--- src/rtl/fpmul_bus_pkg.sv ---
// Shared constants and state type for the FP multiplier bus driver.
// Mirrors the wrapper's 2-bit register map and status word layout.
package fpmul_bus_pkg;

  localparam logic [1:0] FPM_ADDR_OPA  = 2'd0;
  localparam logic [1:0] FPM_ADDR_OPB  = 2'd1;
  localparam logic [1:0] FPM_ADDR_RES  = 2'd2;  // product read / start write
  localparam logic [1:0] FPM_ADDR_STAT = 2'd3;

  localparam int FPM_STAT_DONE     = 0;
  localparam int FPM_STAT_START    = 16;
  localparam int FPM_STAT_FLAGS_LO = 8;
  localparam int FPM_STAT_FLAGS_HI = 13;

  localparam logic [31:0] FPM_START_WORD = 32'h0001_0000;

  typedef enum logic [2:0] {
    ST_IDLE,
    ST_WR_A,
    ST_WR_B,
    ST_WR_GO,
    ST_GAP,
    ST_POLL,
    ST_RD_P,
    ST_RESP
  } fpm_drv_state_t;

endpackage

--- src/rtl/fpmul_drv_timeout.sv ---
// Poll-cycle counter for the bus driver: synchronous clear, count enable,
// and a terminal-count flag raised once TIMEOUT-1 polls have elapsed.
module fpmul_drv_timeout #(
  parameter int TIMEOUT = 64
) (
  input  logic clk,
  input  logic rst,
  input  logic clr,
  input  logic en,
  output logic tc
);

  localparam int TO_W = $clog2(TIMEOUT + 1);

  logic [TO_W-1:0] cnt_q, cnt_d;

  always_comb begin
    cnt_d = cnt_q;
    if (clr) begin
      cnt_d = '0;
    end else if (en) begin
      cnt_d = cnt_q + 1'b1;
    end
  end

  always_ff @(posedge clk or negedge rst) begin
    if (!rst) begin
      cnt_q <= '0;
    end else begin
      cnt_q <= cnt_d;
    end
  end

  assign tc = (cnt_q == TO_W'(TIMEOUT - 1));

endmodule

--- src/rtl/fpmul_bus_driver.sv ---
// Bus initiator that runs the FP multiplier wrapper's register sequence
// (write A, write B, start, poll, read product) for one operand pair at a time.
module fpmul_bus_driver
  import fpmul_bus_pkg::*;
#(
  parameter int TIMEOUT = 64
) (
  input  logic        clk,
  input  logic        rst,
  input  logic        req_valid,
  output logic        req_ready,
  input  logic [31:0] req_a,
  input  logic [31:0] req_b,
  output logic        res_valid,
  input  logic        res_ready,
  output logic [31:0] res_p,
  output logic [5:0]  res_flags,
  output logic        res_timeout,
  output logic        busy,
  output logic [1:0]  bus_a,
  output logic        bus_we,
  output logic [31:0] bus_wd,
  input  logic [31:0] bus_rd
);

  // Handshakes: a transfer occurs on a rising edge where valid and ready are
  // both high; valid never depends on ready, and res_* hold until accepted.

  fpm_drv_state_t state_q, state_d;
  logic [31:0]    op_a_q, op_a_d;
  logic [31:0]    op_b_q, op_b_d;
  logic [31:0]    res_p_q, res_p_d;
  logic [5:0]     flags_q, flags_d;
  logic           timeout_q, timeout_d;
  logic           to_clr, to_en, to_tc;
  logic           done;

  assign done = bus_rd[FPM_STAT_DONE];

  fpmul_drv_timeout #(.TIMEOUT(TIMEOUT)) u_timeout (
    .clk (clk),
    .rst (rst),
    .clr (to_clr),
    .en  (to_en),
    .tc  (to_tc)
  );

  always_comb begin
    state_d   = state_q;
    op_a_d    = op_a_q;
    op_b_d    = op_b_q;
    res_p_d   = res_p_q;
    flags_d   = flags_q;
    timeout_d = timeout_q;
    to_clr    = 1'b0;
    to_en     = 1'b0;
    case (state_q)
      ST_IDLE: begin
        if (req_valid) begin
          op_a_d  = req_a;
          op_b_d  = req_b;
          state_d = ST_WR_A;
        end
      end
      ST_WR_A:  state_d = ST_WR_B;
      ST_WR_B:  state_d = ST_WR_GO;
      ST_WR_GO: begin
        to_clr  = 1'b1;
        state_d = ST_GAP;
      end
      // The wrapper may still show the previous done right after start.
      ST_GAP:   state_d = ST_POLL;
      ST_POLL: begin
        if (done) begin
          flags_d = bus_rd[FPM_STAT_FLAGS_HI:FPM_STAT_FLAGS_LO];
          state_d = ST_RD_P;
        end else if (to_tc) begin
          res_p_d   = '0;
          flags_d   = '0;
          timeout_d = 1'b1;
          state_d   = ST_RESP;
        end else begin
          to_en = 1'b1;
        end
      end
      ST_RD_P: begin
        res_p_d = bus_rd;
        state_d = ST_RESP;
      end
      ST_RESP: begin
        if (res_ready) begin
          timeout_d = 1'b0;
          state_d   = ST_IDLE;
        end
      end
      default: state_d = ST_IDLE;
    endcase
  end

  always_ff @(posedge clk or negedge rst) begin
    if (!rst) begin
      state_q   <= ST_IDLE;
      op_a_q    <= '0;
      op_b_q    <= '0;
      res_p_q   <= '0;
      flags_q   <= '0;
      timeout_q <= 1'b0;
    end else begin
      state_q   <= state_d;
      op_a_q    <= op_a_d;
      op_b_q    <= op_b_d;
      res_p_q   <= res_p_d;
      flags_q   <= flags_d;
      timeout_q <= timeout_d;
    end
  end

  always_comb begin
    bus_a  = FPM_ADDR_STAT;
    bus_we = 1'b0;
    bus_wd = '0;
    case (state_q)
      ST_WR_A: begin
        bus_a  = FPM_ADDR_OPA;
        bus_we = 1'b1;
        bus_wd = op_a_q;
      end
      ST_WR_B: begin
        bus_a  = FPM_ADDR_OPB;
        bus_we = 1'b1;
        bus_wd = op_b_q;
      end
      ST_WR_GO: begin
        bus_a  = FPM_ADDR_RES;
        bus_we = 1'b1;
        bus_wd = FPM_START_WORD;
      end
      ST_RD_P:  bus_a = FPM_ADDR_RES;
      default:  ;
    endcase
  end

  // Gated by rst so nothing is accepted while reset is held.
  assign req_ready   = rst && (state_q == ST_IDLE);
  assign busy        = (state_q != ST_IDLE);
  assign res_valid   = (state_q == ST_RESP);
  assign res_p       = res_p_q;
  assign res_flags   = flags_q;
  assign res_timeout = timeout_q;

endmodule

--- config.mk ---
export PLATFORM = ihp-sg13g2
export DESIGN_NAME = fpmul_bus_driver
export DESIGN_NICKNAME = d
export VERILOG_FILES = /design/src/rtl/fpmul_bus_pkg.sv /design/src/rtl/fpmul_drv_timeout.sv /design/src/rtl/fpmul_bus_driver.sv
export SDC_FILE = /design/constraint.sdc
export NUM_CORES = 1
export LEC_CHECK = 0
export BUFFER_PORTS_ARGS = -buffer_cell sg13g2_buf_2
export CORE_ASPECT_RATIO = 0.75
export CORE_MARGIN = 20
export CORE_UTILIZATION = 53
export CTS_BUF_LIST = sg13g2_buf_16
export DETAILED_ROUTE_END_ITERATION = 8
export PLACE_DENSITY = 0.82
export SYNTH_ARGS = -nofsm -noshare
export SYNTH_HDL_FRONTEND = slang
export SYNTH_HIERARCHICAL = 1
export SYNTH_SLANG_ARGS = --single-unit
--- constraint.sdc ---
create_clock -name clk -period 1.61 [get_ports clk]
set_clock_uncertainty 0.1 [all_clocks]
set_input_delay 0.161 -clock clk [delete_from_list [all_inputs] [get_ports clk]]
set_output_delay 0.161 -clock clk [all_outputs]
set_load 0.02 [all_outputs]
# Yosys cells after proc, flatten, opt, wreduce, memory -nomap -nowiden
# Cells that the tools add are included.
# classes
n_addsub	1
n_mul	0
div	0
order_cmp	0
eq_ne	13
shift	0
n_mux	23
n_bitwise	0
reduce_logical	14
# op_table
operator	count
one-hot mux 32 bit (3 select lines)	1
2-to-1 mux 32 bit	2
one-hot mux 32 bit (2 select lines)	1
one-hot mux 3 bit (8 select lines)	1
2-to-1 mux 7 bit	2
== test 3 bit (second input constant)	4
2-to-1 mux 3 bit	4
2-to-1 mux 6 bit	2
2-to-1 mux 1 bit	8
nonzero test 2 bit	4
adder 7 x 1 -> 7 bit (second input constant)	1
== test 7 x 6 -> 1 bit (second input constant)	1
== test 3 x 2 -> 1 bit (second input constant)	2
inequality test 2 bit (second input constant)	3
one-hot mux 2 bit (3 select lines)	1
AND reduction 3 bit	2
AND reduction 2 bit	2
AND reduction 4 bit	1
== test 3 x 1 -> 1 bit (second input constant)	1
zero test 3 bit	1
inequality test 3 bit (second input constant)	1
nonzero test 3 bit	1
OR reduction 3 bit	1
inequality test 2 x 1 -> 1 bit (second input constant)	1
other kinds (3)	3
# totals
register_bits	113
latchBits	0
ram_bits	0
mem_bits_ro	0
out_inout_bits	77
elab_cells	58
mem_count	0

# Logic depth before layout (Yosys ltp)
# Gate-level depths: netlist (run 1).
# depth
ltp_word	6
depth_mapped	9
ltp_nobuf	7

# By module
# The synthesis (run 1) kept the hierarchy.
# modules_own_cells
mod	instances	cells_per_inst	area_per_inst_um2	seq_area_each_um2
fpmul_bus_driver	1	458	9546.1	5192.8
fpmul_drv_timeout	1	34	609.6	342.9

# Least setup slack after synthesis (run 1)
# Ideal clock, no wire load.
# synth_timing
path_type	flip-flop to flip-flop
from	register u_timeout.cnt_q[4]
to	register u_timeout.cnt_q[6]
t_arrival_ns	1.142
required_time_ns	1.384
setup_slack_ns	0.242
stages_incl_launch_ff	9
n_path_buf	1
period_less_slack_ns	1.368
cell_sequence	dfrbpq_1 > nand3_1 > nor4_1 > nor2_1 > nor2b_1 > nand4_1 > buf_4 > or3_1 > a21oi_1
# synth_via
elab_chain_cells	5
# synth_lines
item	line	rtl
start, declared	fpmul_drv_timeout.sv:15	logic [TO_W-1:0] cnt_q, cnt_d;
start signal, assigned	fpmul_drv_timeout.sv:30	cnt_q <= cnt_d;
== test 7 x 6 -> 1 bit	fpmul_drv_timeout.sv:34	assign tc = (cnt_q == TO_W'(TIMEOUT - 1));
named net to_tc	fpmul_bus_driver.sv:35	logic to_clr, to_en, to_tc;
2-to-1 mux 1 bit	fpmul_bus_driver.sv:77	end else if (to_tc) begin
2-to-1 mux 1 bit	fpmul_bus_driver.sv:74	if (done) begin
2-to-1 mux 1 bit	fpmul_bus_driver.sv:57	case (state_q)
named net to_en	fpmul_bus_driver.sv:35	
nonzero test 2 bit (no source line)	n/a	
# The timed path passes the listed nets, and every way through them passes these cells. The select of a mux whose other input is x is not followed.
# A chain may end at the register's enable or synchronous reset.

# Final worst setup path (run 1)
# layout_timing
from	register state_q[1]
to	output bus_wd[22]
# layout_via
elab_chain_cells	2
# layout_lines
item	line	rtl
start, declared	fpmul_bus_driver.sv:29	fpm_drv_state_t state_q, state_d;
start signal, assigned	fpmul_bus_driver.sv:109	state_q <= state_d;
== test 3 x 2 -> 1 bit or == test 3 x 1 -> 1 bit (tied branches)	fpmul_bus_driver.sv:122	case (state_q)
one-hot mux 32 bit (3 select lines) (*)	fpmul_bus_driver.sv:122	
end, declared	fpmul_bus_driver.sv:22	output logic [31:0] bus_wd,
# Every way passes the cells marked *; elsewhere a longest branch is shown, timed or not.

==> results_dict.tcl, run 1 <==
set metrics [dict create \
    status "complete, but fails checks" \
    violations "max-fanout violations" \
    worst_path_most_repeated_cell "buf_2" \
    finalSetupViolCount 0 \
    min_period_over_period 0.954 \
    cpPeakStageDelay_ns 0.22 \
    critPathLaunchType "register" \
    coreArea_um2 18700 \
    final_util 0.814 \
    synth_seq_cells 113 \
    syn_nets 592 \
    path_class "register to output pin" \
    post-route-min-period_ns 1.54 \
    htreeDepth 5 \
    via_per_inst 6.19 \
    syn-instance-count 492 \
    finalWorstSetupSlack_ns 0.0737 \
    start_util 0.544 \
    synth.yosys.seq_area_share 0.545 \
    num_io_pins 177 \
    hold_violations 0 \
    synth_cell_types 30 \
    placed_cells_incl_taps 708 \
    synth_area_um2 10200 \
    dp_hpwl_um 17900 \
    ctsLongestPathBuffers 3 \
    path_clk_slew_ns 0.02 \
    critical_path.cell_chain "nor2b_1 -> buf_4 -> buf_2 -> and3_1 -> a21o_1 -> buf_2" \
    maxSlewViolCount 0 \
    ys_top_cells_by_area "dfrbpq_1, mux2_1, o21ai_1, a21o_1, and3_1" \
    num_antenna_cells 0 \
    ys_warn_count 4 \
    drive_gt1_frac 0.303 \
    cp_slowest_cell "dfrbpq_2" \
    area_growth_syn_to_layout_pct 49.6 \
    track_usage 0.113 \
    cts_tree "done" \
    holdWs_ns 0.0472 \
    die_h_um 160 \
    yosys.area.top_type "dfrbpq_1" \
    vias 5240 \
    fin_cells 847 \
    cp.required_ns 1.35 \
    pre_cts_ws_ns -0.0785 \
    path_max_fanout 8 \
    n_tap_cell 0 \
    grt_max_degree 17 \
    drv_cap 0 \
    peakVddDrop_mv 42.1 \
    leakagePower_nw 400 \
    cp.arrival_ns 1.28 \
    cts_buffers 49 \
    port_buffers 176 \
    root_buffer "buf_16" \
    grt_pass1_wl_um 41000 \
    firstDrtPassIters 4 \
    die_x_um 200 \
    relSlewSlack 0.850 \
    insertion_delay_ns 0.28 \
    num_rows 31 \
    synth.avg_cell_area_um2 20.6 \
    nNetsFinal 934 \
    min_path_type "input pin to register" \
    postRouteAntennaNets 0 \
    gr-total-overflow 0 \
    antenna_found_initial 0 \
    die_area_um2 32000 \
    cts.sinks 113 \
    drt_wl_total_um 26900 \
    drc 0 \
    power.density_nw_per_um2 1020 \
    netlist.area_leader.share 0.545 \
    wire_per_inst_um 31.8 \
    clock.fmax_mhz 651 \
    gp_congestion 0.557 \
    ys.flop_type "dfrbpq_1" \
    drv_fanout 1 \
    drtIter0Drc 439 \
    grt_pass1_vias 5447 \
    worst_setup_path_end_kind "output pin" \
    tightest_slew_ns 0.375 \
]
## synth_stat cells (7+ instances only)
master and count:
nand2_1 40, inv_1 11, and2_1 34, a22oi_1 33
buf_2 16, mux2_1 64, buf_8 9, nor2_1 8
buf_16 7, and3_1 31, dfrbpq_1 113, buf_1 9
a21oi_1 7, o21ai_1 51, a21o_1 34
## per-layer routing
layer   GRT usage  wire length [um]  vias up
Metal3      0.155             10800      163
Metal5          0                 2        -
Metal2      0.306             15100     2550
Metal1          -                 -     2525
Metal4    0.00564              1020        2
## report_power, final
| part | internal, mW | total (mW) | switching (mW) |
|---|---|---|---|
| clock network | 4.43 | 5.86 | 1.43 |
| registers | 5.59 | 6.17 | 0.578 |
| logic | 1.63 | 3.55 | 1.92 |
## kinds of logic (layout without fill, tap and decap cells)
logic type | Yosys count | count (layout) | synth area share
AO/OA/AOI/OAI | 125 | 125 | 0.130
XOR/XNOR | 4 | 4 | 0.00572
buffers and inverters | 54 | 409 | 0.0809
flip-flops | 113 | 113 | 0.545
multiplexers | 64 | 64 | 0.114
AND/OR/NAND/NOR | 132 | 132 | 0.124
## path summary, 6_finish.rpt
kind | start | cells past startpoint | slack, ns | to
hold / removal | res_ready | 3 | 0.05 | state_q[0]$_DFFE_PN0P_
hold reg to reg | res_flags[5]$_DFFE_PN0P_ | 2 | 0.20 | res_flags[5]$_DFFE_PN0P_
setup reg to reg | u_timeout/cnt_q[4]$_DFFE_PN0P_ | 7 | 0.12 | res_p[27]$_DFFE_PN0P_
max in group asynchronous | rst | 3 | 0.82 | res_p[9]$_DFFE_PN0P_
setup / recovery | state_q[1]$_DFFE_PN0P_ | 6 | 0.07 | bus_wd[22]
min in group asynchronous | rst | 2 | 0.18 | op_a_q[26]$_DFFE_PN0P_
## registers in the layout, indices dropped and copies added, names as in the netlist
signal           flops
op_a_q              32
op_b_q              32
res_p               32
u_timeout/cnt_q      7
res_flags            6
state_q              3
res_timeout          1
## layout make-up
type                       count  area [um2]
sequential                   113        5540
multi-input combinational    325        3800
fill                         618        3480
clock inverter                15        81.6
clock buffer                  49        2220
timing repair buffer         333        3480
inverter                      12        70.8
## placed cells by master (no fill, tap or decap), types with 3 or more instances in the layout
master	Yosys	final
o21ai_1	51	51
dlygate4sd3_1	0	70
or3_1	3	3
and2_1	34	34
buf_8	9	3
nand2_1	40	40
dfrbpq_1	113	110
xnor2_1	3	3
a22oi_1	33	33
and3_1	31	31
dfrbpq_2	0	3
nand4_1	3	3
buf_2	16	192
inv_1	11	26
mux2_1	64	64
a21oi_1	7	7
nor2_1	8	8
buf_4	1	4
a21o_1	34	34
buf_1	9	64
buf_16	7	49
## repair_timing
item,4_1_cts,5_1_grt
gates resized for setup,5,12
setup buffers,2,3
setup endpoints to repair,39,43
endpoints found under the hold margin,70,0
hold buffers,70,0
pin swaps,1,1
## per-stage QoR
step	area (um2)	TNS (ns)	power [mW]
floorplan	10200	0	8.26
global placement	11600	0	9.24
detailed placement	11700	-0.572	9.42
CTS	15100	0	15.4
global route	15200	-0.00699	16.1
finish	15200	0	15.6
## worst max-delay path: cells and delay by family (launching register included)
family          cells  cell delay (ns)
flops               1             0.22
buf+inv             3             0.38
compound gates      1             0.09
simple gates        2             0.30
No activity file was read; power rests on OpenSTA's default activity.
==> run 2: changes to the inputs <==
--- a/config.mk
+++ b/config.mk
@@ -11,7 +11,8 @@
 export CORE_UTILIZATION = 53
 export CTS_BUF_LIST = sg13g2_buf_16
 export DETAILED_ROUTE_END_ITERATION = 8
-export PLACE_DENSITY = 0.82
+export PLACE_DENSITY_LB_ADDON = 0.05
+export REMOVE_ABC_BUFFERS = 1
 export SYNTH_ARGS = -nofsm -noshare
 export SYNTH_HDL_FRONTEND = slang
 export SYNTH_HIERARCHICAL = 1
==> results_dict.tcl, run 2 (synthesized netlist as in run 1, its figures left out) <==
set metrics [dict create \
    min_period_over_period 0.959 \
    power_switching_mw 3.86 \
    cp.arrival_ns 1.28 \
    cp.required_ns 1.35 \
    hold_violations 0 \
    critPathLaunchType "register" \
    pre_cts_ws_ns 0.0909 \
    postRouteAntennaNets 0 \
    relSlewSlack 0.862 \
    finalWorstSetupSlack_ns 0.0666 \
    wire_per_inst_um 31.2 \
    maxSlewViolCount 0 \
    post-route-min-period_ns 1.54 \
    via_per_inst 5.97 \
    path_max_fanout 8 \
    power_mw 15.5 \
    insertion_delay_ns 0.28 \
    drt_wl_total_um 26600 \
    power_frac_comb 0.229 \
    die_h_um 160 \
    firstDrtPassIters 4 \
    placed_cells_incl_taps 713 \
    cts_buffers 49 \
    htreeDepth 5 \
    root_buffer "buf_16" \
    gp_congestion 0.560 \
    path_class "register to output pin" \
    status "complete, but fails checks" \
    peakVddDrop_mv 10.7 \
    path_clk_slew_ns 0.02 \
    power.density_nw_per_um2 1020 \
    num_io_pins 177 \
    area_growth_syn_to_layout_pct 50.3 \
    grt_pass1_vias 5404 \
    power_frac_seq 0.396 \
    coreArea_um2 18700 \
    dp_hpwl_um 17700 \
    final_cell_mix "buf_2, dfrbpq_1, dlygate4sd3_1, mux2_1, buf_1" \
    drc 0 \
    num_rows 31 \
    layout_commonest_cell "buf_2" \
    die_x_um 200 \
    p_int_mw 11.7 \
    track_usage 0.111 \
    ctsLongestPathBuffers 3 \
    critical_path.cell_chain "nand2b_2 -> nor2_2 -> buf_8 -> buf_1 -> a21o_1 -> buf_2" \
    nNetsFinal 939 \
    fin_cells 852 \
    grt_pass1_wl_um 40100 \
    drtIter0Drc 343 \
    clock_power_share 0.375 \
    critPathBufInv 3 \
    leakagePower_nw 398 \
    drive_gt1_frac 0.309 \
    crit_family "buffers and inverters" \
    antenna_found_initial 0 \
    port_buffers 176 \
    worst_setup_path_end_kind "output pin" \
    n_tap_cell 0 \
    die_area_um2 32000 \
    start_util 0.544 \
    grt_max_degree 17 \
    drv_fanout 1 \
    vias 5088 \
    tightest_slew_ns 0.346 \
    drv_cap 0 \
    finalSetupViolCount 0 \
    cpPeakStageDelay_ns 0.27 \
    num_antenna_cells 0 \
    min_path_type "input pin to asynchronous set/reset pin" \
    cts_tree "done" \
    cts.sinks 113 \
    clock.fmax_mhz 648 \
    cp_slowest_cell "dfrbpq_1" \
    switching_share 0.248 \
    gr-total-overflow 0 \
    violations "max-fanout violations" \
]
-- run 2: power by group through the flow --
stage          clock network, mW  registers [mW]  logic [mW]
4_1_cts                     5.85            6.11        3.48
6_report                    5.83            6.15        3.56
5_1_grt                     6.01            6.24        3.87
3_3_place_gp                   0            6.08        3.23
2_1_floorplan                  0            6.26        1.69
3_5_place_dp                   0            6.12        3.30
-- run 2: final timing paths --
kind                       cells after the start  slack (ns)                       end                     start
max                                            6        0.07                bus_wd[20]    state_q[0]$_DFFE_PN0P_
min                                            1        0.04     op_a_q[8]$_DFFE_PN0P_                       rst
max reg2reg                                    6        0.11     op_b_q[9]$_DFFE_PN0P_    state_q[0]$_DFFE_PN0P_
min reg2reg                                    2        0.19  res_flags[0]$_DFFE_PN0P_  res_flags[0]$_DFFE_PN0P_
max in group asynchronous                      4        0.78     res_p[26]$_DFFE_PN0P_                       rst
min in group clk                               4        0.05     res_p[29]$_DFFE_PN0P_                bus_rd[29]
-- run 2: metrics by stage --
step                hold slack, ns  instance area [um2]  utilization  TNS (ns)
floorplan                    0.158                 9400            -    -43.28
global placement             0.179                11700        0.627         0
detailed placement           0.186                11700        0.627         0
CTS                         0.0269                15200        0.814         0
global route                0.0164                15300        0.817    -0.131
finish                      0.0421                15300        0.817         0
-- run 2: per-layer routing --
| metal | global-route usage | share of wire | wire (um) | vias to the layer above |
|---|---|---|---|---|
| Metal5 | 0 | 0.00030 | 8 | - |
| Metal4 | 0.00371 | 0.030 | 796 | 2 |
| Metal3 | 0.172 | 0.44 | 11600 | 132 |
| Metal2 | 0.279 | 0.53 | 14200 | 2420 |
| Metal1 | - | - | - | 2534 |
-- run 2: timing repair --
action | CTS | global route
setup buffers | 2 | 3
hold buffers | 70 | 0
setup endpoints to repair | 25 | 37
hold endpoints to repair | 70 | 0
pin swaps | 1 | 1
gates resized for setup | 5 | 9
-- run 2: layout make-up --
| class | count | area (um2) |
|---|---|---|
| Clock inverter | 15 | 81.6 |
| Fill cell | 615 | 3410 |
| Inverter | 12 | 67.1 |
| Sequential cell | 113 | 5540 |
| Clock buffer | 49 | 2220 |
| Multi-Input combinational cell | 325 | 3810 |
| Timing Repair Buffer | 338 | 3540 |
==> run 3: changes to the inputs <==
--- a/config.mk
+++ b/config.mk
@@ -13,6 +13,7 @@
 export DETAILED_ROUTE_END_ITERATION = 8
 export PLACE_DENSITY_LB_ADDON = 0.05
 export REMOVE_ABC_BUFFERS = 1
+export SKIP_LAST_GASP = 1
 export SYNTH_ARGS = -nofsm -noshare
 export SYNTH_HDL_FRONTEND = slang
 export SYNTH_HIERARCHICAL = 1
==> constraint.sdc (replaced) <==
create_clock -name clk -period 1.61 [get_ports clk]
set_clock_uncertainty 0.1 [all_clocks]
set_input_delay 0.161 -clock clk [delete_from_list [all_inputs] [get_ports clk]]
set_output_delay 0.161 -clock clk [all_outputs]
set_load 0.01 [all_outputs]
==> results_dict.tcl, run 3 (synthesized netlist as in run 1, its figures left out) <==
set metrics [dict create \
    clock.fmax_mhz 652 \
    antenna_found_initial 0 \
    holdWs_ns 0.0440 \
    dr_wl_metal4_um 309 \
    tightest_slew_ns 0.327 \
    power_switching_mw 3.57 \
    area_growth_syn_to_layout_pct 49.7 \
    leakagePower_nw 395 \
    via_per_inst 5.87 \
    grt_pass1_wl_um 39700 \
    firstDrtPassIters 4 \
    path_max_fanout 8 \
    n_tap_cell 0 \
    ctsLongestPathBuffers 3 \
    cp.required_ns 1.35 \
    final_cell_mix "buf_2, dfrbpq_1, dlygate4sd3_1, buf_1, mux2_1" \
    wl_metal3_um 11400 \
    drive_gt1_frac 0.297 \
    root_buffer "buf_16" \
    critical_path.cell_chain "nand2b_2 -> nor2_2 -> buf_8 -> buf_2 -> a21o_1 -> buf_2" \
    metal2_length_um 14600 \
    cpPeakStageDelay_ns 0.26 \
    nNetsFinal 936 \
    start_util 0.544 \
    die_area_um2 32000 \
    placed_cells_incl_taps 709 \
    finalSetupViolCount 0 \
    cts_tree "done" \
    layout_commonest_cell "buf_2" \
    min_path_type "input pin to register" \
    power_frac_comb 0.211 \
    insertion_delay_ns 0.28 \
    vias 4983 \
    design_area_um2 15200 \
    critPathLaunchType "register" \
    fin_cells 849 \
    cp.arrival_ns 1.27 \
    htreeDepth 5 \
    track_usage 0.109 \
    num_antenna_cells 0 \
    status "complete, but fails checks" \
    place_area_um2 11700 \
    dp_hpwl_um 17600 \
    power.density_nw_per_um2 1000 \
    grt_max_degree 17 \
    grt_pass1_vias 5421 \
    drtIter0Drc 214 \
    postRouteAntennaNets 0 \
    worst_setup_path_end_kind "output pin" \
    power_frac_seq 0.405 \
    drc 0 \
    die_x_um 200 \
    cp_slowest_cell "dfrbpq_1" \
    worst_path_most_repeated_cell "buf_2" \
    die_h_um 160 \
    num_io_pins 177 \
    gr-total-overflow 0 \
    path_class "register to output pin" \
    wire_per_inst_um 31.0 \
    num_rows 31 \
    port_buffers 176 \
    drt_wl_total_um 26300 \
    rsz0062_at_grt "yes" \
    switching_share 0.235 \
    drv_fanout 1 \
    maxSlewViolCount 0 \
    violations "max-fanout violations" \
    dr.max_layer_used "Metal4" \
    hold_violations 0 \
    post-route-min-period_ns 1.53 \
    regToRegSetupSlack_ns 0.12 \
    drv_cap 0 \
    cts.sinks 113 \
    p_int_mw 11.6 \
    gp_congestion 0.557 \
    clock_power_share 0.384 \
    cts_buffers 49 \
    path_clk_slew_ns 0.02 \
    relSlewSlack 0.870 \
    min_period_over_period 0.952 \
    peakVddDrop_mv 16.5 \
    coreArea_um2 18700 \
]
## run 3: stage by stage
| step | power (mW) | util | setup slack, ns | setup TNS, ns |
|---|---|---|---|---|
| 6_report | 15.2 | 0.814 | 0.0773 | 0 |
| 5_1_grt | 15.8 | 0.814 | -0.00928 | -0.0244 |
| 4_1_cts | 15.1 | 0.811 | 0.0174 | 0 |
| 3_5_place_dp | 9.11 | 0.624 | 0.0448 | 0 |
| 3_3_place_gp | 9.02 | 0.624 | 0.202 | 0 |
| 2_1_floorplan | 7.70 | - | -0.471 | -42.36 |
## run 3: routing by layer
metal | up-vias | global-route usage
Metal1 | 2535 | -
Metal2 | 2387 | 0.278
Metal3 | 61 | 0.170
Metal4 | 0 | 0
Metal5 | - | 0
## run 3: cell type report
cell class,count,area (um2)
Multi-Input combinational cell,325,3800
Clock inverter,15,81.6
Timing Repair Buffer,335,3490
Clock buffer,49,2220
Fill cell,641,3470
Inverter,12,67.1
Sequential cell,113,5540
## run 3: final timing paths
check,from,end,depth (start not counted)
worst max register to register,u_timeout/cnt_q[4]$_DFFE_PN0P_,res_p[2]$_DFFE_PN0P_,7
worst min-delay path,req_valid,state_q[0]$_DFFE_PN0P_,3
worst min register to register,res_flags[1]$_DFFE_PN0P_,res_flags[1]$_DFFE_PN0P_,2
min in group asynchronous,rst,op_a_q[8]$_DFFE_PN0P_,2
worst max-delay path,state_q[0]$_DFFE_PN0P_,bus_wd[30],6
max in group asynchronous,rst,res_flags[3]$_DFFE_PN0P_,5
## run 3: power by group through the flow
stage / Sequential [mW] / Combinational, mW / Clock (mW)
2_1_floorplan: 6.10 / 1.60 / 0
3_3_place_gp: 6.10 / 2.92 / 0
3_5_place_dp: 6.12 / 2.98 / 0
4_1_cts: 6.12 / 3.15 / 5.84
5_1_grt: 6.25 / 3.54 / 6.00
6_report: 6.15 / 3.21 / 5.83
## run 3: what timing repair did
| action | CTS | global route |
|---|---|---|
| hold endpoints to repair | 70 | 3 |
| resized for setup | 4 | 4 |
| setup buffers | 2 | 3 |
| hold buffers | 70 | 1 |
| pin swaps | 1 | 2 |
| endpoints found under the setup margin | 16 | 32 |
## run 3: worst max-delay path, delay by kind of cell (launching register included)
family                 cells  cell delay (ns)
AOI/OAI and AO/OA          1             0.15
buffers and inverters      3             0.33
DFF                        1             0.26
and+or+nand+nor            2             0.24
